$ cat config.mk
export PLATFORM = asap7
export DESIGN_NAME = vga_mode_ctrl
export DESIGN_NICKNAME = d
export VERILOG_FILES = /design/src/rtl/vga_mode_ctrl.sv
export SDC_FILE = /design/constraint.sdc
export NUM_CORES = 1
export LEC_CHECK = 0
export BUFFER_PORTS_ARGS = -buffer_cell BUFx4_ASAP7_75t_R
export CAP_MARGIN = 20
export CORE_ASPECT_RATIO = 1.1
export CORE_MARGIN = 1.5
export CORE_UTILIZATION = 45
export CORNER = WC
export DETAILED_ROUTE_END_ITERATION = 8
export PLACE_DENSITY_LB_ADDON = 0.3
export SLEW_MARGIN = 20
export SYNTH_ARGS = -nofsm -noshare
export SYNTH_HDL_FRONTEND = slang
export SYNTH_SLANG_ARGS = --single-unit
$ cat constraint.sdc
# times in ps, capacitances in fF
create_clock -name clk_i -period 806 [get_ports clk_i]
set_clock_uncertainty 20 [all_clocks]
set_input_delay 161.2 -clock clk_i [delete_from_list [all_inputs] [get_ports clk_i]]
set_output_delay 161.2 -clock clk_i [all_outputs]
set_load 10 [all_outputs]
$ cat src/rtl/vga_mode_ctrl.sv
// Video-mode sequencer: swaps the timing generator between table modes on a frame
// boundary, then holds video blanked until the new timing has settled.
module vga_mode_ctrl #(
    parameter int H_W            = 11,
    parameter int V_W            = 10,
    parameter int DEFAULT_MODE   = 0,
    parameter int SETTLE_FRAMES  = 2,
    parameter int TIMEOUT_CYCLES = 2**22
) (
    input  logic           clk_i,
    input  logic           arstn_i,
    input  logic           req_valid_i,
    input  logic [1:0]     req_mode_i,
    output logic           req_ready_o,
    output logic           done_o,
    output logic           err_o,
    output logic           blank_o,
    output logic [1:0]     cur_mode_o,
    input  logic [H_W-1:0] hcount_i,
    input  logic [V_W-1:0] vcount_i,
    output logic [H_W-1:0] hd_o,
    output logic [H_W-1:0] hf_o,
    output logic [H_W-1:0] hr_o,
    output logic [H_W-1:0] hb_o,
    output logic [V_W-1:0] vd_o,
    output logic [V_W-1:0] vf_o,
    output logic [V_W-1:0] vr_o,
    output logic [V_W-1:0] vb_o,
    output logic           we_o
);

    localparam int TO_W = (TIMEOUT_CYCLES > 2) ? $clog2(TIMEOUT_CYCLES) : 1;
    localparam int SF_W = $clog2(SETTLE_FRAMES + 1);

    typedef enum logic [2:0] {
        S_INIT,
        S_IDLE,
        S_WAIT_FRAME,
        S_LOAD,
        S_SETTLE,
        S_DONE
    } state_t;

    typedef struct packed {
        logic [H_W-1:0] hd;
        logic [H_W-1:0] hf;
        logic [H_W-1:0] hr;
        logic [H_W-1:0] hb;
        logic [V_W-1:0] vd;
        logic [V_W-1:0] vf;
        logic [V_W-1:0] vr;
        logic [V_W-1:0] vb;
    } timing_t;

    // Mode 3 is rejected before it can reach LOAD, so it shares the mode 0 row.
    function automatic timing_t mode_entry(input logic [1:0] mode);
        timing_t t;
        case (mode)
            2'd1: begin
                t.hd = H_W'(800);  t.hf = H_W'(40); t.hr = H_W'(128); t.hb = H_W'(88);
                t.vd = V_W'(600);  t.vf = V_W'(1);  t.vr = V_W'(4);   t.vb = V_W'(23);
            end
            2'd2: begin
                t.hd = H_W'(1024); t.hf = H_W'(24); t.hr = H_W'(136); t.hb = H_W'(160);
                t.vd = V_W'(768);  t.vf = V_W'(3);  t.vr = V_W'(6);   t.vb = V_W'(29);
            end
            default: begin
                t.hd = H_W'(640);  t.hf = H_W'(16); t.hr = H_W'(96);  t.hb = H_W'(48);
                t.vd = V_W'(480);  t.vf = V_W'(10); t.vr = V_W'(2);   t.vb = V_W'(33);
            end
        endcase
        return t;
    endfunction

    state_t          r_state;
    state_t          w_next_state;
    logic [1:0]      r_tgt_mode;
    logic [1:0]      r_cur_mode;
    logic            r_from_init;
    logic [TO_W-1:0] r_wait_cnt;
    logic [SF_W-1:0] r_frm_cnt;
    logic [H_W-1:0]  r_hd, r_hf, r_hr, r_hb, r_htot;
    logic [V_W-1:0]  r_vd, r_vf, r_vr, r_vb, r_vtot;
    logic            r_we;
    logic            r_done;
    logic            r_err;
    logic            r_blank;

    logic            w_accept;
    logic            w_req_bad;
    logic            w_req_same;
    logic            w_frame_end;
    logic            w_timeout;
    logic            w_settled;
    timing_t         w_entry;

    assign w_accept    = (r_state == S_IDLE) && req_valid_i;
    assign w_req_bad   = (req_mode_i == 2'd3);
    assign w_req_same  = !w_req_bad && (req_mode_i == r_cur_mode);
    assign w_frame_end = (hcount_i == r_htot - H_W'(1)) && (vcount_i == r_vtot - V_W'(1));
    assign w_timeout   = (r_wait_cnt == TO_W'(TIMEOUT_CYCLES - 1));
    assign w_settled   = w_frame_end && (r_frm_cnt == SF_W'(SETTLE_FRAMES - 1));
    assign w_entry     = mode_entry(r_tgt_mode);

    // NOTE: next state gets its default before the case so every path assigns it
    // and no latch is inferred.
    always_comb begin
        w_next_state = r_state;
        case (r_state)
            S_INIT:       w_next_state = S_LOAD;
            S_IDLE:       if (w_accept && !w_req_bad && !w_req_same) w_next_state = S_WAIT_FRAME;
            S_WAIT_FRAME: if (w_frame_end || w_timeout) w_next_state = S_LOAD;
            S_LOAD:       w_next_state = S_SETTLE;
            S_SETTLE:     if (w_settled) w_next_state = r_from_init ? S_IDLE : S_DONE;
            S_DONE:       w_next_state = S_IDLE;
            default:      w_next_state = S_INIT;
        endcase
    end

    // NOTE: all state uses non-blocking assignments so every register samples the
    // values from before this edge, independent of statement order.
    always_ff @(posedge clk_i or negedge arstn_i) begin
        if (!arstn_i) begin
            r_state     <= S_INIT;
            r_tgt_mode  <= 2'(DEFAULT_MODE);
            r_cur_mode  <= 2'(DEFAULT_MODE);
            r_from_init <= 1'b1;
            r_wait_cnt  <= '0;
            r_frm_cnt   <= '0;
            r_hd        <= '0;
            r_hf        <= '0;
            r_hr        <= '0;
            r_hb        <= '0;
            r_vd        <= '0;
            r_vf        <= '0;
            r_vr        <= '0;
            r_vb        <= '0;
            r_htot      <= '0;
            r_vtot      <= '0;
            r_we        <= 1'b0;
            r_done      <= 1'b0;
            r_err       <= 1'b0;
            r_blank     <= 1'b1;
        end else begin
            r_state <= w_next_state;
            r_we    <= (w_next_state == S_LOAD);
            r_blank <= !((w_next_state == S_IDLE) || (w_next_state == S_DONE));
            r_done  <= (w_next_state == S_DONE) || (w_accept && w_req_same);
            r_err   <= w_accept && w_req_bad;

            if ((r_state == S_IDLE) && (w_next_state == S_WAIT_FRAME)) begin
                r_tgt_mode  <= req_mode_i;
                r_from_init <= 1'b0;
            end

            r_wait_cnt <= (r_state == S_WAIT_FRAME) ? r_wait_cnt + 1'b1 : '0;

            // Timing fields change on entry to LOAD so they are valid alongside we_o.
            if (w_next_state == S_LOAD) begin
                r_hd <= w_entry.hd;
                r_hf <= w_entry.hf;
                r_hr <= w_entry.hr;
                r_hb <= w_entry.hb;
                r_vd <= w_entry.vd;
                r_vf <= w_entry.vf;
                r_vr <= w_entry.vr;
                r_vb <= w_entry.vb;
            end

            if (r_state == S_LOAD) begin
                r_cur_mode <= r_tgt_mode;
                r_htot     <= r_hd + r_hf + r_hr + r_hb;
                r_vtot     <= r_vd + r_vf + r_vr + r_vb;
                r_frm_cnt  <= '0;
            end else if ((r_state == S_SETTLE) && w_frame_end) begin
                r_frm_cnt  <= r_frm_cnt + 1'b1;
            end
        end
    end

    assign req_ready_o = (r_state == S_IDLE);
    assign done_o      = r_done;
    assign err_o       = r_err;
    assign blank_o     = r_blank;
    assign cur_mode_o  = r_cur_mode;
    assign we_o        = r_we;
    assign hd_o        = r_hd;
    assign hf_o        = r_hf;
    assign hr_o        = r_hr;
    assign hb_o        = r_hb;
    assign vd_o        = r_vd;
    assign vf_o        = r_vf;
    assign vr_o        = r_vr;
    assign vb_o        = r_vb;

endmodule

# Word level (Yosys, flattened, before mapping)
# Index checks and enable logic that the tools add are counted.
# totals
reg_bits	141
in_bits	26
output_inout_bits	91
wordCells	74
# op_classes
addsub	10
n_eq_ne	17
n_mux	9
n_reduce_logical	18
# op_table
op	n
84-bit case mux with 2 select lines	1
11-bit adder	3
10-bit adder	3
22-bit by 1-bit adder with 22-bit output, second input constant	1
22-bit == test, second input constant	1
22-bit two-way mux	1
3-bit case mux with 6 select lines	1
3-bit by 2-bit == test with 1-bit output, second input constant	4
3-bit two-way mux	4
11-bit == test	1
11-bit by 1-bit subtractor with 11-bit output, second input constant	1
10-bit == test	1
1-bit logical AND	10
10-bit by 1-bit subtractor with 10-bit output, second input constant	1
3-bit == test, second input constant	3
3-bit by 1-bit == test with 1-bit output, second input constant	2
2-bit by 1-bit == test with 1-bit output, second input constant	2
2-bit == test, second input constant	2
2-bit two-way mux	2
1-bit zero test	3
3-bit zero test	1
1-bit logical OR	3
2-bit by 1-bit adder with 2-bit output, second input constant	1
2-bit == test	1
2-bit nonzero test	1

# Depth between registers and ports, before layout
# Gate-level depths: netlist of the first run.
# depth
depth_word	10
depth_mapped	11
ltp_nobuf	9

# Worst setup path before layout of the first run
# Ideal clock, no wire load.
# synth_timing
kind	register to register
startpoint	register r_vb[1] (netlist: vb_o[1])
endpoint	register r_vtot[9]
setup_ps	34.2
arrival_time_ps	713.8
required_ps	751.8
setup_slack_ps	38.0
path_stages_with_launch	11
n_path_buf	1
synth_period_minus_slack_ps	768.0
cell_sequence	DFFASRHQNx1 BUFx2 INVx1 FAx1 INVx1 FAx1 OR4x1 AO21x1 NOR2x1 XNOR2x2 OA21x2
# synth_between
elab_chain_len	1
# synth_lines
element	line	text
start, declared	83	logic [V_W-1:0] r_vd, r_vf, r_vr, r_vb, r_vtot;
start signal, assigned	167	r_vb <= w_entry.vb;
10-bit adder	173	r_vtot <= r_vd + r_vf + r_vr + r_vb;
end signal, assigned	173	
end, declared	83	
# No other way between the ends.
# A chain may end at the register's enable or synchronous reset.

# Worst setup path in the final report of the first run
# layout_timing
startpoint	register r_wait_cnt[0]
endpoint	register r_vb[0] (netlist: vb_o[0])
# layout_between
elab_chain_len	5
# layout_lines
element	line	text
start, declared	80	logic [TO_W-1:0] r_wait_cnt;
start signal, assigned	156	r_wait_cnt <= (r_state == S_WAIT_FRAME) ? r_wait_cnt + 1'b1 : '0;
22-bit == test	101	assign w_timeout = (r_wait_cnt == TO_W'(TIMEOUT_CYCLES - 1));
1-bit logical OR	112	S_WAIT_FRAME: if (w_frame_end || w_timeout) w_next_state = S_LOAD;
3-bit two-way mux	112	
3-bit case mux with 6 select lines	109	case (r_state)
3-bit by 2-bit == test with 1-bit output	159	if (w_next_state == S_LOAD) begin
# No other way between the ends.

==> results of run 1 <==
how the worst max path moves through the flow:
stage / depth (start not counted) / slack (ps) / to
2_1_floorplan: 10 / 38 / r_vtot[9]
3_3_place_gp: 8 / 99 / vb_o[3]
3_5_place_dp: 8 / 95 / vb_o[1]
4_1_cts: 8 / 87 / vb_o[0]
5_1_grt: 8 / 63 / vb_o[1]
6_report: 8 / 85 / vb_o[0]
kinds of logic (layout without fill, tap and decap cells):
| group | after synthesis | count (layout) | synth area share |
|---|---|---|---|
| DFF | 61 | 61 | 0.350 |
| AOI/OAI and AO/OA | 76 | 76 | 0.126 |
| other | 2 | 110 | 0.00133 |
| buffers and inverters | 138 | 131 | 0.137 |
| and+or+nand+nor | 171 | 171 | 0.243 |
| xor gates and xnor gates | 51 | 51 | 0.124 |
| adders and majority gates | 6 | 6 | 0.0186 |
routing by layer:
layer	up-vias	wire, microns	global-route usage
M1	1684	-	-
M2	2397	461	0.147
M3	247	581	0.126
M4	74	117	0.0265
M5	0	51	0.0208
M6	0	0	0
M7	-	0	0
metrics by stage:
| stage | hold slack (ps) | util | power (mW) | area, sq um | worst slack (ps) |
|---|---|---|---|---|---|
| CTS | 67.6 | 0.526 | 0.564 | 75.2 | 87.0 |
| detailed placement | 68.0 | 0.514 | 0.513 | 73.5 | 95.2 |
| global placement | 67.2 | 0.514 | 0.510 | 73.5 | 99.2 |
| finish | 66.7 | 0.526 | 0.561 | 75.2 | 85.5 |
| floorplan | 62.9 | - | 0.473 | 70.7 | 38.0 |
| global route | 70.4 | 0.526 | 0.582 | 75.2 | 62.9 |
power by group through the flow:
| stage | clock network, mW | registers (mW) | logic, mW |
|---|---|---|---|
| 6_report | 0.0511 | 0.121 | 0.389 |
| 4_1_cts | 0.0518 | 0.121 | 0.391 |
| 3_3_place_gp | 0 | 0.122 | 0.388 |
| 2_1_floorplan | 0 | 0.112 | 0.361 |
| 3_5_place_dp | 0 | 0.123 | 0.390 |
| 5_1_grt | 0.0543 | 0.123 | 0.404 |
worst register-to-register path: stages, from the launching register on:
cell	delay, ps
DFFASRHQNx1	119
OR4x1	86
OR5x1	112
OR3x1	76
OR5x1	95
NOR2x1	26
OA21x2	73
OA21x2	57
OR2x2	28
final cells by class:
class / instances / area, sq um / area share
Timing Repair Buffer: 73 / 7.28 / 0.0968
Tap cell: 92 / 2.68 / 0.0357
Inverter: 42 / 1.84 / 0.0244
Sequential cell: 61 / 23.1 / 0.308
Multi-Input combinational cell: 304 / 33.8 / 0.449
Clock buffer: 10 / 1.12 / 0.0149
Clock inverter: 6 / 0.554 / 0.00737
Tie cell: 110 / 4.81 / 0.0640
sequential cells by signal (all words and copies together) (netlist names):
name,cells
r_from_init,1
done_o,1
r_tgt_mode,2
we_o,1
r_state,3
r_vtot,10
r_htot,8
blank_o,1
vr_o,1
r_wait_cnt,22
vd_o,2
r_frm_cnt,2
cur_mode_o,2
vb_o,4
err_o,1
placed cells by master, fill, tap and decap left out, drive strengths merged, types with 17 or more instances in the layout:
cell / n
BUF: 83
DFFASRHQN: 61
TIEHI: 61
TIELO: 49
INV: 48
AND3: 39
NAND2: 37
XNOR2: 35
OA21: 22
OR3: 18
AND2: 18
AO21: 17
==> metrics.txt, run 1 <==
Sw Pwr=0.281 mW; DRC viols=0; crit path from=r_wait_cnt[0]; Final Instance Count excl. Fillers=698; Die ar.=228 sq um; Yosys cell types=31; fin crit period=721 ps; placed cells=682; Fillers=776; die width=14.5 microns; VDD IR-drop max=2.90 mV; final worst path period share=0.894; Lkg Pwr=707 nW; Int Pwr=0.279 mW; initial core utilization=0.462; sequential power share=0.215; Slew HR=0.288; most instantiated cells after synthesis=92 x BUFx2, 61 x DFFASRHQNx1, 42 x INVx1, 39 x AND3x1, 37 x NAND2x1; Hold Path Origin=r_wait_cnt[21]; Clock Pin Slew Worst Setup and Hold Paths=34 ps; Syn Inst Count=505; WHS Path Cells=1; CP delay by family, top=simple AND/OR/NAND/NOR gates; Layout Area Growth over Synthesis=13.9%; CP arrival=761 ps; CP Launch Type=flop; drt first pass iters=4; max cap viols=0; Iter 0 DRT Violations=101; cells on worst reg2reg path=8; # IOs=117; share of the synthesized area in the top cell type=0.350; WP data required=846 ps; # hold bufs at CTS=0; status=completed; Post-Syn Area=66.0 sq um; Clock power frac=0.091; first-pass GRT wire length=1970 microns; largest net degree at the start of global routing=62; pwr/cell area=7460 nW/um^2; Slew @ Worst Pin=228 ps; Max clock buf depth=2; critical path, cell by cell=OR4x1 -> OR5x1 -> OR3x1 -> OR5x1 -> NOR2x1 -> OA21x2 -> OA21x2 -> OR2x2; type of the worst min-delay path=flop to flop; CP endpoint kind=flop; top post-synthesis cells by area=DFFASRHQNx1 35%, BUFx2 10%, XNOR2x2 8.5%; leading area contributor after synthesis=DFFASRHQNx1; gpl congestion=0.517; row count=46; area of the core=143 sq um; syn_area_per_cell=0.131 sq um; slowest cell delay on critical path=119 ps; die height=15.7 microns; final wirelength=1210 microns; Comb pwr share=0.694; GR Overflow Total=0; Buf+Inv Stages, Crit Path=0; Routed Antenna Nets=0; CP max-delay cell=DFFASRHQNx1; Switching Fraction=0.501; depth of the CTS H-tree=3; vias per cell=6.31; CTS tree=done; RSZ-0062 raised after global routing=false; Yosys reg bits=61; vias in the first global route=4075; CTS resizes=0; Max Slew Vio Count=0; Max Clk Rate=1.39 GHz; Hold Path End=r_wait_cnt[21]; Root Buffer=BUFx4; DR vias=4402; count leader, synth=BUFx2; final hold violations=0; CP Class=flop to flop; port buffer count=67; sequential fraction of the synthesis area=0.350; Crit Path Max Fanout=14; r2r setup slk=85 ps; setup violators final=0; total CTS buffers=9; post-DR wirelength/cell=1.73 microns; Worst R2R End=vb_o[0]; layout net count=633; HPWL after DPL=969 microns; final setup TNS=0 ps; RR Startpoint=r_wait_cnt[0]; total track usage=0.0655; Syn. warnings=1; worst-skew pair later-pin latency=91 ps; ratio of cells with drive above 1 in the final layout=0.323; Ant. Diodes=0; main flop type after synthesis=DFFASRHQNx1; setup bufs post-CTS=0; clk sink count=61; asr flop ratio synth=1.00
(Power assumes the default switching activity.)
==> run 2: changes to the inputs <==
--- a/config.mk
+++ b/config.mk
@@ -7,9 +7,11 @@
 export LEC_CHECK = 0
 export BUFFER_PORTS_ARGS = -buffer_cell BUFx4_ASAP7_75t_R
 export CAP_MARGIN = 20
+export CELL_PAD_IN_SITES_DETAIL_PLACEMENT = 1
+export CELL_PAD_IN_SITES_GLOBAL_PLACEMENT = 1
 export CORE_ASPECT_RATIO = 1.1
 export CORE_MARGIN = 1.5
-export CORE_UTILIZATION = 45
+export CORE_UTILIZATION = 43
 export CORNER = WC
 export DETAILED_ROUTE_END_ITERATION = 8
 export PLACE_DENSITY_LB_ADDON = 0.3
==> metrics.txt, run 2 (same netlist as run 1, synthesis figures left out) <==
status=completed; gpl congestion=0.536 (+3.5%); RSZ-0062 raised after global routing=false; final hold violations=0 (unchanged); CP endpoint kind=flop; total CTS buffers=9 (unchanged); type of the worst min-delay path=flop to flop; GR Overflow Total=0 (unchanged); most frequent cells in the layout=76 x BUFx4, 61 x DFFASRHQNx1, 61 x TIEHIx1; Cell Area, Placed=73.5 sq um (about the same); die height=16.0 microns (+1.9%); Iter 0 DRT Violations=112 (+11%); port buffer count=67 (unchanged); drt first pass iters=4 (unchanged); Worst Slack Setup Final=82.7 ps (-2.78 ps); r2r setup slk=83 ps (-3 ps); cells on worst reg2reg path=8 (unchanged); area of the core=149 sq um (+4.6%); die width=14.8 microns (+1.8%); Clock Pin Slew Worst Setup and Hold Paths=35 ps (+2 ps); Slew HR=0.279 (-0.00878); fin crit period=723 ps (+2.78 ps); Root Buffer=BUFx4; Lkg Pwr=706 nW (-0.14%); area of the multi-input gates=33.8 sq um (unchanged); vias in the first global route=4274 (+4.9%); CP Launch Type=flop; Power Total=0.563 mW (+0.42%); WHS Path Cells=1 (unchanged); Max Slew Vio Count=0 (unchanged); # IOs=117 (unchanged); depth of the CTS H-tree=3 (unchanged); final setup TNS=0 ps (unchanged); Routed Antenna Nets=0 (unchanged); final wirelength=1320 microns (+9.1%); Slew @ Worst Pin=231 ps (+2.81 ps); setup bufs post-CTS=0 (unchanged); Ant. Diodes=0 (unchanged); ratio of cells with drive above 1 in the final layout=0.322 (-0.00112); setup violators final=0 (unchanged); pwr/cell area=7500 nW/um^2 (+0.44%); Die ar.=237 sq um (+3.7%); Crit Path Max Fanout=14 (unchanged); Max Clk Rate=1.38 GHz (-0.38%); leading cell type in the layout, fill and taps excluded=BUFx4; VDD IR-drop max=2.05 mV (-30%); vias per cell=6.28 (-0.44%); initial core utilization=0.442 (-0.0202); Layout Area Growth over Synthesis=13.9% (about the same); M4 routed WL=103 microns (-12%); crit path from=r_wait_cnt[0]; first-pass GRT wire length=2150 microns (+9.0%); biggest registers after layout=r_wait_cnt x22, r_vtot x10, r_htot x8; # hold bufs at CTS=0 (unchanged); layout net count=632 (-0.16%); DRC viols=0 (unchanged); Post-Route Utilization=0.503 (-0.0231); largest net degree at the start of global routing=62 (unchanged); Max clock buf depth=2 (unchanged); HPWL after DPL=1070 microns (+11%); Seq. cell area=23.1 sq um (unchanged); post-DR wirelength/cell=1.89 microns (+8.9%); CTS tree=done; Fillers=1040 (+34%); worst setup path end=vb_o[0]; WP data required=848 ps (+2 ps); Worst R2R End=vb_o[0]; Place WS=91.9 ps (-3.29 ps); worst-skew pair later-pin latency=91 ps (about the same); total track usage=0.0693 (+0.00377); Design Area, Final=75.2 sq um (about the same); RR Startpoint=r_wait_cnt[0]; max cap viols=0 (unchanged); CP arrival=765 ps (+4 ps); WL M2=495 microns (+7.4%); final worst path period share=0.897 (+0.00345); DR vias=4389 (-0.30%); CP Class=flop to flop; M3 routed WL=678 microns (+17%); CTS resizes=0 (unchanged); max reg flops=22 (unchanged); row count=47 (+2.2%); clk sink count=61 (unchanged); Reg with most FFs=r_wait_cnt
-- run 2: power by group --
part,internal (mW),switching [mW],leakage [nW]
logic,0.166,0.223,543
registers,0.0897,0.0325,135
clock network,0.0230,0.0283,28.3
-- run 2: final cells by class --
cell class / instances / area share
Sequential cell: 61 / 0.308
Timing Repair Buffer: 72 / 0.0958
Multi-Input combinational cell: 304 / 0.449
Inverter: 42 / 0.0244
Clock inverter: 6 / 0.00737
Tie cell: 110 / 0.0640
Tap cell: 94 / 0.0365
Clock buffer: 10 / 0.0149
-- run 2: how the worst min path moves through the flow --
stage                    from  slack [ps]        endpoint
2_1_floorplan     r_from_init          63     r_from_init
3_3_place_gp   r_wait_cnt[21]          67  r_wait_cnt[21]
3_5_place_dp   r_wait_cnt[21]          68  r_wait_cnt[21]
4_1_cts        r_wait_cnt[21]          68  r_wait_cnt[21]
5_1_grt        r_wait_cnt[21]          74  r_wait_cnt[21]
6_report       r_wait_cnt[21]          68  r_wait_cnt[21]
-- run 2: through the flow --
| stage | cells | hold slack [ps] |
|---|---|---|
| 5_1_grt | 699 | 73.6 |
| 3_3_place_gp | 683 | 66.7 |
| 6_report | 699 | 67.9 |
| 4_1_cts | 699 | 67.9 |
| 2_1_floorplan | 613 | 62.9 |
| 3_5_place_dp | 683 | 67.9 |
-- run 2: worst max-delay path, stage by stage (launching register included) --
cell and delay [ps]:
DFFASRHQNx1 121, OR4x1 86, OR5x1 112, OR3x1 77, OR5x1 94, NOR2x1 26
OA21x2 73, OA21x2 53, OR2x2 27
-- run 2: per-layer routing --
metal	global-route usage	up-vias	part of all wire
M3	0.142	238	0.51
M4	0.0261	65	0.078
M6	0	0	0
M5	0.0180	0	0.033
M2	0.151	2404	0.37
M7	0	-	0
M1	-	1682	-
